File: src/rtl/dds_cmd_ctrl_if.sv
// Byte/register bus bundle for dds_cmd_ctrl.
//   master : the command controller (consumes UART rx/tx status, drives tx and register bus)
//   slave  : the environment (UART rx/tx and the DDS register file)
// Signals:
//   rx_data/rx_valid     received byte and its one-cycle strobe
//   tx_busy              transmitter shifting a byte
//   tx_start/tx_data     one-cycle send request and the response byte
//   reg_wr_en            one-cycle DDS register write strobe
//   reg_addr/reg_wdata   register address/data, held between writes
interface dds_cmd_ctrl_if;
  logic [7:0]  rx_data;
  logic        rx_valid;
  logic        tx_busy;
  logic        tx_start;
  logic [7:0]  tx_data;
  logic        reg_wr_en;
  logic [7:0]  reg_addr;
  logic [31:0] reg_wdata;

  modport master (
    input  rx_data, rx_valid, tx_busy,
    output tx_start, tx_data, reg_wr_en, reg_addr, reg_wdata
  );

  modport slave (
    output rx_data, rx_valid, tx_busy,
    input  tx_start, tx_data, reg_wr_en, reg_addr, reg_wdata
  );
endinterface

File: src/rtl/dds_cmd_ctrl.sv
// Command sequencer between the UART and the DDS register bank.
// Parses 7-byte frames (0x55, ADDR, D3..D0, CHK=XOR of ADDR..D0), issues one
// register write per valid frame and answers every completed frame with one
// ACK/NAK byte. Mid-frame silence aborts the frame without a response.
// Ports:
//   sys_clk, sys_rst_n  clock and asynchronous active-low reset
//   bus (master)        UART rx/tx handshake and DDS register bus
//   busy                high whenever the sequencer is not idle
//   err_cnt             saturating count of checksum failures, timeouts and dropped bytes
module dds_cmd_ctrl #(
  parameter int unsigned TIMEOUT_CYC = 20000,
  parameter logic [7:0]  ACK_BYTE    = 8'hA5,
  parameter logic [7:0]  NAK_BYTE    = 8'hEE
) (
  input  logic              sys_clk,
  input  logic              sys_rst_n,
  dds_cmd_ctrl_if.master    bus,
  output logic              busy,
  output logic [7:0]        err_cnt
);

  localparam int unsigned TMO_W    = 16;
  localparam logic [TMO_W-1:0] TMO_LAST = TMO_W'(TIMEOUT_CYC - 1);
  localparam logic [7:0] HDR_BYTE  = 8'h55;

  typedef enum logic [2:0] {
    S_IDLE, S_ADDR, S_DATA, S_CHK, S_WRITE, S_RESP
  } state_t;

  state_t           state;
  logic [7:0]       addr_sh;
  logic [31:0]      data_sh;
  logic [7:0]       xor_acc;
  logic [1:0]       byte_cnt;
  logic [TMO_W-1:0] tmo_cnt;

  logic in_frame_c;
  logic timeout_c;
  logic chk_ok_c;
  logic drop_c;
  logic err_inc_c;

  // Error sources; at most one increment per cycle regardless of how many fire.
  assign in_frame_c = (state == S_ADDR) || (state == S_DATA) || (state == S_CHK);
  assign timeout_c  = in_frame_c && !bus.rx_valid && (tmo_cnt == TMO_LAST);
  assign chk_ok_c   = (bus.rx_data == xor_acc);
  assign drop_c     = bus.rx_valid && ((state == S_WRITE) || (state == S_RESP));
  assign err_inc_c  = timeout_c || drop_c ||
                      ((state == S_CHK) && bus.rx_valid && !chk_ok_c);

  // Frame sequencer with registered outputs.
  always_ff @(posedge sys_clk or negedge sys_rst_n) begin
    if (!sys_rst_n) begin
      state         <= S_IDLE;
      addr_sh       <= '0;
      data_sh       <= '0;
      xor_acc       <= '0;
      byte_cnt      <= '0;
      tmo_cnt       <= '0;
      busy          <= 1'b0;
      err_cnt       <= '0;
      bus.tx_start  <= 1'b0;
      bus.tx_data   <= '0;
      bus.reg_wr_en <= 1'b0;
      bus.reg_addr  <= '0;
      bus.reg_wdata <= '0;
    end else begin
      bus.tx_start  <= 1'b0;
      bus.reg_wr_en <= 1'b0;

      if (err_inc_c && (err_cnt != 8'hFF)) begin
        err_cnt <= err_cnt + 8'd1;
      end

      if (in_frame_c) begin
        tmo_cnt <= bus.rx_valid ? '0 : tmo_cnt + TMO_W'(1);
      end

      case (state)
        S_IDLE: begin
          if (bus.rx_valid && (bus.rx_data == HDR_BYTE)) begin
            state   <= S_ADDR;
            busy    <= 1'b1;
            tmo_cnt <= '0;
          end
        end

        S_ADDR: begin
          if (timeout_c) begin
            state <= S_IDLE;
            busy  <= 1'b0;
          end else if (bus.rx_valid) begin
            addr_sh  <= bus.rx_data;
            xor_acc  <= bus.rx_data;
            byte_cnt <= '0;
            state    <= S_DATA;
          end
        end

        S_DATA: begin
          if (timeout_c) begin
            state <= S_IDLE;
            busy  <= 1'b0;
          end else if (bus.rx_valid) begin
            data_sh  <= {data_sh[23:0], bus.rx_data};
            xor_acc  <= xor_acc ^ bus.rx_data;
            byte_cnt <= byte_cnt + 2'd1;
            if (byte_cnt == 2'd3) begin
              state <= S_CHK;
            end
          end
        end

        // Write strobe is raised on the transition so it coincides with WRITE.
        S_CHK: begin
          if (timeout_c) begin
            state <= S_IDLE;
            busy  <= 1'b0;
          end else if (bus.rx_valid) begin
            if (chk_ok_c) begin
              bus.reg_wr_en <= 1'b1;
              bus.reg_addr  <= addr_sh;
              bus.reg_wdata <= data_sh;
              state         <= S_WRITE;
            end else begin
              bus.tx_data  <= NAK_BYTE;
              bus.tx_start <= !bus.tx_busy;
              state        <= S_RESP;
            end
          end
        end

        S_WRITE: begin
          bus.tx_data  <= ACK_BYTE;
          bus.tx_start <= !bus.tx_busy;
          state        <= S_RESP;
        end

        // tx_start may already be up from the previous cycle; then we are done.
        S_RESP: begin
          if (bus.tx_start) begin
            state <= S_IDLE;
            busy  <= 1'b0;
          end else if (!bus.tx_busy) begin
            bus.tx_start <= 1'b1;
          end
        end

        default: begin
          state <= S_IDLE;
          busy  <= 1'b0;
        end
      endcase
    end
  end

endmodule

File: src/flat_wrapper.sv
// flat-port wrapper written by rule: the top's interface ports become plain ports
module dds_cmd_ctrl_flat 
#(
  parameter int unsigned TIMEOUT_CYC = 20000,
  parameter logic [7:0]  ACK_BYTE    = 8'hA5,
  parameter logic [7:0]  NAK_BYTE    = 8'hEE
)
  (sys_clk, sys_rst_n, busy, err_cnt, bus_rx_data, bus_rx_valid, bus_tx_busy, bus_tx_start, bus_tx_data, bus_reg_wr_en, bus_reg_addr, bus_reg_wdata);
  dds_cmd_ctrl_if bus_i ();
  input  logic sys_clk;
  input  logic sys_rst_n;
  output logic busy;
  output logic [7:0] err_cnt;
  input wire logic [$bits(bus_i.rx_data)-1:0] bus_rx_data;
  input wire logic [$bits(bus_i.rx_valid)-1:0] bus_rx_valid;
  input wire logic [$bits(bus_i.tx_busy)-1:0] bus_tx_busy;
  output wire logic [$bits(bus_i.tx_start)-1:0] bus_tx_start;
  output wire logic [$bits(bus_i.tx_data)-1:0] bus_tx_data;
  output wire logic [$bits(bus_i.reg_wr_en)-1:0] bus_reg_wr_en;
  output wire logic [$bits(bus_i.reg_addr)-1:0] bus_reg_addr;
  output wire logic [$bits(bus_i.reg_wdata)-1:0] bus_reg_wdata;
  assign bus_i.rx_data = bus_rx_data;
  assign bus_i.rx_valid = bus_rx_valid;
  assign bus_i.tx_busy = bus_tx_busy;
  assign bus_tx_start = bus_i.tx_start;
  assign bus_tx_data = bus_i.tx_data;
  assign bus_reg_wr_en = bus_i.reg_wr_en;
  assign bus_reg_addr = bus_i.reg_addr;
  assign bus_reg_wdata = bus_i.reg_wdata;
  dds_cmd_ctrl #(.TIMEOUT_CYC(TIMEOUT_CYC), .ACK_BYTE(ACK_BYTE), .NAK_BYTE(NAK_BYTE)) u_core (.sys_clk(sys_clk), .sys_rst_n(sys_rst_n), .bus(bus_i), .busy(busy), .err_cnt(err_cnt));
endmodule
File: config.mk
export PLATFORM = asap7
export DESIGN_NAME = dds_cmd_ctrl_flat
export DESIGN_NICKNAME = d
export VERILOG_FILES = /design/src/rtl/dds_cmd_ctrl_if.sv /design/src/rtl/dds_cmd_ctrl.sv /design/src/flat_wrapper.sv
export SDC_FILE = /design/constraint.sdc
export NUM_CORES = 1
export LEC_CHECK = 0
export BUFFER_PORTS_ARGS = -buffer_cell BUFx2_ASAP7_75t_R
export CAP_MARGIN = 10
export CORE_ASPECT_RATIO = 1.2
export CORE_UTILIZATION = 55
export CORNER = BC
export DETAILED_ROUTE_END_ITERATION = 7
export PLACE_DENSITY_LB_ADDON = 0.1
export SLEW_MARGIN = 20
export SYNTH_ARGS = -nofsm -noshare
export SYNTH_HDL_FRONTEND = slang
export SYNTH_SLANG_ARGS = --single-unit
export TNS_END_PERCENT = 20
File: constraint.sdc
# times in ps, capacitances in fF
create_clock -name sys_clk -period 250 [get_ports sys_clk]
set_input_delay 50 -clock sys_clk [delete_from_list [all_inputs] [get_ports sys_clk]]
set_output_delay 50 -clock sys_clk [all_outputs]
set_load 5 [all_outputs]
==> results of run 1 <==
[Yosys cell counts, types with 2 or more instances]
| master | number | area, um^2 |
|---|---|---|
| DFFASRHQNx1 | 123 | 46.63 |
| OR3x1 | 15 | 1.312 |
| BUFx3 | 13 | 1.137 |
| AO21x1 | 31 | 2.712 |
| OR2x2 | 17 | 1.487 |
| AOI21x1 | 33 | 3.849 |
| NAND3x2 | 2 | 0.5832 |
| NOR2x1 | 29 | 2.537 |
| INVx2 | 2 | 0.1166 |
| AO32x1 | 6 | 0.6998 |
| XOR2x2 | 14 | 2.245 |
| AND3x1 | 14 | 1.225 |
| OR4x1 | 6 | 0.6124 |
| OAI21x1 | 13 | 1.516 |
| OA21x2 | 46 | 4.695 |
| INVx1 | 72 | 3.149 |
| AND4x1 | 9 | 0.9185 |
| OA211x2 | 9 | 1.050 |
| NAND2x1 | 53 | 4.636 |
| AND2x2 | 40 | 3.499 |
| OR5x1 | 2 | 0.2333 |
| BUFx2 | 20 | 1.458 |
[kinds of logic after synthesis]
logic type / after synthesis / share of synthesized area (%)
simple gates: 192 / 20.07
compound gates: 143 / 17.52
flops: 123 / 52.96
buf+inv: 108 / 6.790
xor+xnor: 14 / 2.551
other cells: 2 / 0.09937
[critical path, delay by kind of cell, from the launching register on]
family           cells  cell delay (ps)
XOR/XNOR             1               28
flip-flops           1               51
AND/OR/NAND/NOR      4              125
[worst max-delay path by stage]
stage	endpoint	from	slack, ps
floorplan	u_core.tmo_cnt[13]	u_core.tmo_cnt[2]	30
global placement	u_core.bus.reg_addr[6]	bus_rx_data[2]	27
detailed placement	u_core.err_cnt[3]	bus_rx_data[2]	27
CTS	u_core.tmo_cnt[13]	u_core.tmo_cnt[3]	31
global route	u_core.tmo_cnt[13]	u_core.tmo_cnt[3]	26
finish	u_core.tmo_cnt[13]	u_core.tmo_cnt[3]	30
[layout make-up]
cell class,count,area [um^2],share of cell area (%)
repair buffers,94,7.552,7.081
tie cells,124,5.424,5.085
clock inverters,7,0.5978,0.5605
well taps,102,2.974,2.789
inverters,74,3.266,3.062
clock buffers,25,4.855,4.552
flip-flops and latches,123,46.63,43.72
multi-input cells,349,35.36,33.15
[registers in the layout, indices dropped and copies added, names as in the netlist]
name	count
u_core.bus.reg_wr_en	1
u_core.bus.reg_addr	8
u_core.byte_cnt	2
u_core.bus.tx_start	1
u_core.state	3
u_core.bus.tx_data	3
u_core.err_cnt	8
u_core.busy	1
u_core.tmo_cnt	16
u_core.addr_sh	8
u_core.data_sh	32
u_core.xor_acc	8
u_core.bus.reg_wdata	32
[metrics by stage]
stage	setup WS, ps	power [W]	util [%]	hold WS, ps	cell area, um^2
3_3_place_gp	27.26	0.001928	63.80	38.97	101.1
4_1_cts	31.31	0.002812	67.29	0.4352	106.6
6_report	30.10	0.002804	67.34	4.533	106.7
3_5_place_dp	26.58	0.001941	63.80	40.37	101.1
5_1_grt	26.23	0.002888	67.34	2.034	106.7
2_1_floorplan	29.65	0.001790	-	33.10	93.37
[metal layers]
metal  GRT usage [%]  wire length (um)
M2             19.26               515
M3             19.65               828
M4             3.016               129
M5             2.522                45
M6                 0                 0
M7                 0                 0
[power breakdown]
| group | internal [W] | total, W | switching (W) |
|---|---|---|---|
| Clock | 0.000555 | 0.000875 | 0.000320 |
| Sequential | 0.000871 | 0.00106 | 0.000189 |
| Combinational | 0.000401 | 0.000868 | 0.000467 |
| Total | 0.00183 | 0.00280 | 0.000977 |
[what timing repair did]
item / in CTS / in global routing
gates resized for setup: 0 / 0
hold buffers: 1 / 1
hold endpoints to repair: 1 / 2
==> results.sh, run 1 <==
export IMPL_via_per_inst=6.291
export IMPL_clk_path_buf_depth=2
export IMPL_p_leak_nw=55.95
export IMPL_reg2reg_from="u_core.tmo_cnt[3]"
export IMPL_rr_worst_depth=5
export IMPL_grt_use_total_pct=9.092
export IMPL_rsz0062_at_grt="false"
export IMPL_cts_tree="built"
export IMPL_r2r_slack_ps=30
export IMPL_worstHoldEndpoint="u_core.bus.tx_start"
export IMPL_final_cell_mix="123 x DFFASRHQNx1, 123 x TIEHIx1, 72 x INVx1, 72 x BUFx2, 53 x NAND2x1"
export IMPL_cts_sinks=123
export IMPL_clk_pin_slew_ps=11
export IMPL_postCtsSetupBuffers=0
export IMPL_critPathCaptureType="register"
export IMPL_ys_warn_count=1
export IMPL_async_flop_share_pct=100.0
export IMPL_port_buffers=69
export IMPL_ys_seq_elements=123
export IMPL_vias=5649
export IMPL_dp_cells=864
export IMPL_grt_pass1_vias=5476
export IMPL_drive_above_1_share_pct=32.91
export IMPL_max_slew_margin_pct=56.92
export IMPL_clock_skew_ps=3.580
export IMPL_rows=51
export IMPL_min_path_type="in -> reg"
export IMPL_diodes=0
export IMPL_maxCapViolations=0
export IMPL_outcome="finished, final reports clean"
export IMPL_cp_required_ps=297
export IMPL_finalSetupViolCount=0
export IMPL_die_y_um=15.86
export IMPL_synthCells=582
export IMPL_hold_depth=3
export IMPL_max_freq_mhz=4548
export IMPL_area_growth_pct=21.15
export IMPL_firstDrtPassIters=3
export IMPL_p_per_area_nw_per_um2=26290
export IMPL_syn_area_per_cell_um2=0.1513
export IMPL_peakVddDrop_mv=8.154
export IMPL_period_minus_slack_ps=219.9
export IMPL_r2r_end="u_core.tmo_cnt[13]"
export IMPL_final_setup_tns_ps=0
export IMPL_cts_buffers=17
export IMPL_drc_errors=0
export IMPL_cp_common_cell="OR4x1"
export IMPL_initial_core_util_pct=55.58
export IMPL_hold_start="bus_tx_busy"
export IMPL_cp_max_fo=5
export IMPL_slew_viol_final=0
export IMPL_coreArea_um2=158.4
export IMPL_synth_flop_cell="DFFASRHQNx1"
export IMPL_syn_area_um2=88.03
export IMPL_die_area_um2=214.9
export IMPL_grt_max_degree=46
export IMPL_fin_crit_sh_pct=87.96
export IMPL_cpPeakStageDelay_ps=51
export IMPL_n_fill_cell=820
export IMPL_layout_nets=795
export IMPL_h_tree_depth=4
export IMPL_synth_cell_types=35
export IMPL_routed_wl_um=1519
export IMPL_cts_root_buf="BUFx4"
export IMPL_tightest_slew_ps=137.8
export IMPL_drt_iter0_markers=138
export IMPL_arrival_ps=267
export IMPL_dp_hpwl_um=1103
export IMPL_chipWidth_um=13.55
export IMPL_io_pins=71
export IMPL_grt_overflow=0
export IMPL_final_cells=898
export IMPL_antenna_left=0
export IMPL_worstSetupPathType="reg -> reg"
export IMPL_grt_first_pass_wirelength_um=2522
export IMPL_finalHoldViolations=0
export IMPL_start_kind="register"
export IMPL_wl_per_cell_um=1.692
export IMPL_crit_path_top_delay_cell="DFFASRHQNx1"
export IMPL_gp_congestion=0.5430
export IMPL_clk_latency_ps=61
export IMPL_crit_chain="OR5x1, OR4x1, OR4x1, XOR2x2, AND2x4"
export IMPL_yosysSeqAreaShare_pct=52.96
Note: power is estimated with default switching activity, not from simulation.
==> inputs of run 2 (changes only) <==
Settings changed: HOLD_SLACK_MARGIN set to 8.0.
==> run 2 against run 1 <==
Net effect: global-route usage about the same; flip-flop and latch count unchanged; worst setup slack gained 0.29 ps; non-clock buffer count grew 3; sequential share of layout area down 0.089 points; wire length is 0.13% higher; cell count rose by 0.33%; critical path type unchanged; largest power group unchanged.
==> results.sh, run 2 (synthesis results as in run 1) <==
export IMPL_outcome="finished, final reports clean"
export IMPL_port_buffers=69
export IMPL_layout_nets=798
export IMPL_clk_pin_slew_ps=11
export IMPL_p_per_area_nw_per_um2=26240
export IMPL_drt_iter0_markers=126
export IMPL_max_slew_margin_pct=58.10
export IMPL_final_cell_mix="123 x DFFASRHQNx1, 123 x TIEHIx1, 75 x BUFx2"
export IMPL_swShare_pct=34.83
export IMPL_cp_required_ps=297
export IMPL_grt_first_pass_wirelength_um=2525
export IMPL_cts_tree="built"
export IMPL_cpPeakStageDelay_ps=51
export IMPL_p_leak_nw=56.08
export IMPL_max_freq_mhz=4554
export IMPL_coreArea_um2=158.4
export IMPL_p_comb_share_pct=31.0
export IMPL_grt_max_degree=46
export IMPL_m3_usage_pct=19.68
export IMPL_finalHoldViolations=0
export IMPL_area_growth_pct=21.40
export IMPL_cts_buffers=17
export IMPL_tightest_slew_ps=134.1
export IMPL_routed_wl_um=1521
export IMPL_gp_congestion=0.5430
export IMPL_worstSetupPathType="reg -> reg"
export IMPL_clkPwrFrac_pct=31.2
export IMPL_vias=5682
export IMPL_r2r_slack_ps=30
export IMPL_chipWidth_um=13.55
export IMPL_rsz0062_at_grt="false"
export IMPL_slew_viol_final=0
export IMPL_peakVddDrop_mv=8.141
export IMPL_drive_above_1_share_pct=33.17
export IMPL_die_y_um=15.86
export IMPL_grt_overflow=0
export IMPL_cts_root_buf="BUFx4"
export IMPL_h_tree_depth=4
export IMPL_crit_path_top_delay_cell="DFFASRHQNx1"
export IMPL_busiest_layer="M3"
export IMPL_firstDrtPassIters=4
export IMPL_wl_per_cell_um=1.688
export IMPL_path_buf_inv=0
export IMPL_clock_skew_ps=3.444
export IMPL_drc_errors=0
export IMPL_crit_family="simple AND/OR/NAND/NOR gates"
export IMPL_antenna_left=0
export IMPL_dp_hpwl_um=1103
export IMPL_n_fill_cell=821
export IMPL_cp_max_fo=5
export IMPL_cp_common_cell="OR4x1"
export IMPL_final_setup_tns_ps=0
export IMPL_io_pins=71
export IMPL_place_ws_ps=26.58
export IMPL_grt_pass1_vias=5491
export IMPL_critPathCaptureType="register"
export IMPL_maxCapViolations=0
export IMPL_cts_sinks=123
export IMPL_rows=51
export IMPL_sequentialPowerShare_pct=37.8
export IMPL_initial_core_util_pct=55.58
export IMPL_postCtsSetupBuffers=0
export IMPL_arrival_ps=266
export IMPL_m2_usage_pct=19.26
export IMPL_crit_chain="OR5x1, OR4x1, OR4x1, XOR2x2, AND2x4"
export IMPL_finalWorstSetupSlack_ps=30.40
export IMPL_grt_use_m4_pct=3.016
export IMPL_grt_use_total_pct=9.099
export IMPL_period_minus_slack_ps=219.6
export IMPL_p_int_w=0.001828
export IMPL_diodes=0
export IMPL_start_kind="register"
export IMPL_clk_path_buf_depth=2
export IMPL_reg_top3="u_core.bus.reg_wdata (32), u_core.data_sh (32), u_core.tmo_cnt (16)"
export IMPL_fin_crit_sh_pct=87.84
export IMPL_min_path_type="in -> async"
export IMPL_via_per_inst=6.306
export IMPL_die_area_um2=214.9
export IMPL_power_switching_w=0.0009767
export IMPL_finalSetupViolCount=0
export IMPL_clk_latency_ps=61
run 2: cell types whose count changed in the layout (fill, tap and decap cells not counted):
cell   delta
BUFx2     +3
run 2: metrics by stage:
| step | hold WS (ps) | instances | area, um^2 | total power (W) | utilization, % |
|---|---|---|---|---|---|
| floorplan | 33.10 | 704 | 93.37 | 0.001790 | - |
| CTS | 8.128 | 899 | 106.7 | 0.002813 | 67.38 |
| global placement | 38.97 | 864 | 101.1 | 0.001928 | 63.80 |
| detailed placement | 40.37 | 864 | 101.1 | 0.001941 | 63.80 |
| global route | 8.771 | 901 | 106.9 | 0.002889 | 67.48 |
| finish | 6.096 | 901 | 106.9 | 0.002804 | 67.48 |
run 2: path summary, 6_finish.rpt:
check | start | to | depth (start not counted)
max | u_core.tmo_cnt[3] | u_core.tmo_cnt[13] | 5
min | sys_rst_n | u_core.bus.reg_addr[1] | 2
max reg2reg | u_core.tmo_cnt[3] | u_core.tmo_cnt[13] | 5
min reg2reg | u_core.bus.tx_data[6] | u_core.bus.tx_data[6] | 1
max in group asynchronous | sys_rst_n | u_core.data_sh[31] | 3
min in group sys_clk | bus_rx_data[0] | u_core.data_sh[0] | 2
run 2: final cells by class:
cell class | count | area [um^2] | area share (%)
Clock buffer | 25 | 4.855 | 4.543
Clock inverter | 7 | 0.5978 | 0.5593
Inverter | 74 | 3.266 | 3.056
Multi-Input combinational cell | 349 | 35.36 | 33.08
Sequential cell | 123 | 46.63 | 43.63
Tap cell | 102 | 2.974 | 2.783
Tie cell | 124 | 5.424 | 5.075
Timing Repair Buffer | 97 | 7.771 | 7.272
run 2: routing by layer:
metal | wire length, um | share of wire (%)
M2 | 525 | 35
M3 | 818 | 54
M4 | 129 | 8.5
M5 | 48 | 3.2
M6 | 0 | 0
M7 | 0 | 0
run 2: timing repair:
item / CTS / global route
hold endpoints to repair: 12 / 3
resized for setup: 0 / 0
hold buffers: 3 / 2
run 2: worst register-to-register path, stage by stage (launching register included):
cell         delay (ps)
DFFASRHQNx1          51
OR5x1                38
OR4x1                37
OR4x1                37
XOR2x2               29
AND2x4               13
run 2: power by group through the flow:
stage	Sequential, W	Clock [W]	Combinational, W
global route	0.00107	0.000905	0.000910
CTS	0.00106	0.000880	0.000871
finish	0.00106	0.000875	0.000869
floorplan	0.00105	0	0.000739
global placement	0.00107	0	0.000856
detailed placement	0.00107	0	0.000866
==> inputs of run 3 (changes only) <==
Settings changed: CTS_BUF_LIST set to BUFx4_ASAP7_75t_R BUFx8_ASAP7_75t_R.
==> run 3 against run 2 <==
Net effect: clock-buffer cell count fell by 5; worst setup slack improved by 0.26 ps; non-clock buffer count fell by 2; critical endpoint unchanged; critical path depth did not move; critical path type unchanged.
==> results.sh, run 3 (synthesis results as in run 1) <==
export IMPL_gp_congestion=0.5430
export IMPL_cp_max_fo=5
export IMPL_port_buffers=69
export IMPL_n_fill_cell=843
export IMPL_diodes=0
export IMPL_crit_chain="OR5x1, OR4x1, OR4x1, XOR2x2, AND2x4"
export IMPL_min_path_type="in -> async"
export IMPL_cts_root_buf="BUFx4"
export IMPL_grt_max_degree=46
export IMPL_crit_path_top_delay_cell="DFFASRHQNx1"
export IMPL_clk_pin_slew_ps=13
export IMPL_vias=5611
export IMPL_rows=51
export IMPL_place_ws_ps=26.58
export IMPL_cts_resized=0
export IMPL_multiInputGateArea_um2=35.36
export IMPL_top_layer="M5"
export IMPL_placed_area_um2=101.1
export IMPL_reg_top3="u_core.bus.reg_wdata (32), u_core.data_sh (32), u_core.tmo_cnt (16)"
export IMPL_h_tree_depth=4
export IMPL_chipWidth_um=13.55
export IMPL_final_seq_area_um2=46.63
export IMPL_layout_nets=796
export IMPL_final_setup_tns_ps=0
export IMPL_grt_overflow=0
export IMPL_via_per_inst=6.241
export IMPL_cp_required_ps=293
export IMPL_finalHoldViolations=0
export IMPL_antenna_left=0
export IMPL_peakVddDrop_mv=6.288
export IMPL_drc_errors=0
export IMPL_grt_first_pass_wirelength_um=2508
export IMPL_cts_buffers=17
export IMPL_coreArea_um2=158.4
export IMPL_max_freq_mhz=4559
export IMPL_cts_sinks=123
export IMPL_rsz0062_at_grt="false"
export IMPL_p_leak_nw=54.39
export IMPL_p_per_area_nw_per_um2=24540
export IMPL_clock_skew_ps=3.780
export IMPL_clk_latency_ps=58
export IMPL_routed_wl_um=1501
export IMPL_drive_above_1_share_pct=33.00
export IMPL_initial_core_util_pct=55.58
export IMPL_worstSetupPathType="reg -> reg"
export IMPL_wl_m2_um=513
export IMPL_maxCapViolations=0
export IMPL_tightest_slew_ps=129.4
export IMPL_period_minus_slack_ps=219.3
export IMPL_rr_worst_depth=5
export IMPL_cts_tree="built"
export IMPL_final_cell_mix="123 x DFFASRHQNx1, 123 x TIEHIx1, 72 x INVx1"
export IMPL_wl_per_cell_um=1.670
export IMPL_cp_common_cell="OR4x1"
export IMPL_die_area_um2=214.9
export IMPL_drt_iter0_markers=96
export IMPL_area_growth_pct=19.78
export IMPL_start_kind="register"
export IMPL_critPathCaptureType="register"
export IMPL_firstDrtPassIters=4
export IMPL_cpPeakStageDelay_ps=51
export IMPL_dp_hpwl_um=1103
export IMPL_finalSetupViolCount=0
export IMPL_outcome="finished, final reports clean"
export IMPL_final_util_pct=66.57
export IMPL_grt_pass1_vias=5448
export IMPL_die_y_um=15.86
export IMPL_fin_crit_sh_pct=87.74
export IMPL_io_pins=71
export IMPL_max_slew_margin_pct=59.56
export IMPL_wl_m3_um=822
export IMPL_arrival_ps=263
export IMPL_grt_use_total_pct=9.056
export IMPL_finalWorstSetupSlack_ps=30.66
export IMPL_clk_path_buf_depth=2
export IMPL_fin_area_um2=105.4
export IMPL_m4_length_um=122
export IMPL_slew_viol_final=0
-- run 3: area by class of cell --
| class | count | share of cell area (%) |
|---|---|---|
| Inverter | 74 | 3.097 |
| Multi-Input combinational cell | 349 | 33.53 |
| Clock inverter | 12 | 0.8435 |
| Tap cell | 102 | 2.821 |
| Tie cell | 124 | 5.144 |
| Sequential cell | 123 | 44.22 |
| Clock buffer | 20 | 3.111 |
| Timing Repair Buffer | 95 | 7.232 |
-- run 3: critical path: cells and delay by family (launching register included) --
family / cells / cell delay (ps)
flops: 1 / 51
xor+xnor: 1 / 28
simple gates: 4 / 125
-- run 3: repair_timing --
| item | CTS | global route |
|---|---|---|
| setup buffers | 0 | 0 |
| endpoints found under the hold margin | 6 | 0 |
| hold buffers | 3 | 0 |
-- run 3: path summary, 6_finish.rpt --
check / startpoint / to / slack [ps]
min in group sys_clk: bus_rx_data[2] / u_core.data_sh[2] / 14
worst min-delay path: sys_rst_n / u_core.bus.reg_addr[1] / 12
worst max register to register: u_core.tmo_cnt[3] / u_core.tmo_cnt[13] / 31
max in group asynchronous: sys_rst_n / u_core.data_sh[23] / 154
worst max-delay path: u_core.tmo_cnt[3] / u_core.tmo_cnt[13] / 31
worst min register to register: u_core.data_sh[27] / u_core.data_sh[27] / 41
-- run 3: layer usage --
| layer | global-route usage, % | up-vias |
|---|---|---|
| M5 | 2.404 | 0 |
| M6 | 0 | 0 |
| M2 | 19.07 | 3109 |
| M4 | 3.129 | 55 |
| M3 | 19.65 | 279 |
| M1 | - | 2168 |
| M7 | 0 | - |
-- run 3: through the flow --
stage,power [W],hold WS [ps],std cells
2_1_floorplan,0.001790,33.10,704
3_3_place_gp,0.001928,38.97,864
3_5_place_dp,0.001941,40.37,864
4_1_cts,0.002598,10.38,899
5_1_grt,0.002673,10.82,899
6_report,0.002587,11.54,899
-- run 3: report_power, final --
part | leakage [nW] | internal (W) | switching (W) | total, W
Sequential | 13.6 | 0.000871 | 0.000189 | 0.00106
Clock | 3.42 | 0.000358 | 0.000301 | 0.000659
Combinational | 37.4 | 0.000401 | 0.000467 | 0.000868
Total | 54.4 | 0.00163 | 0.000957 | 0.00259
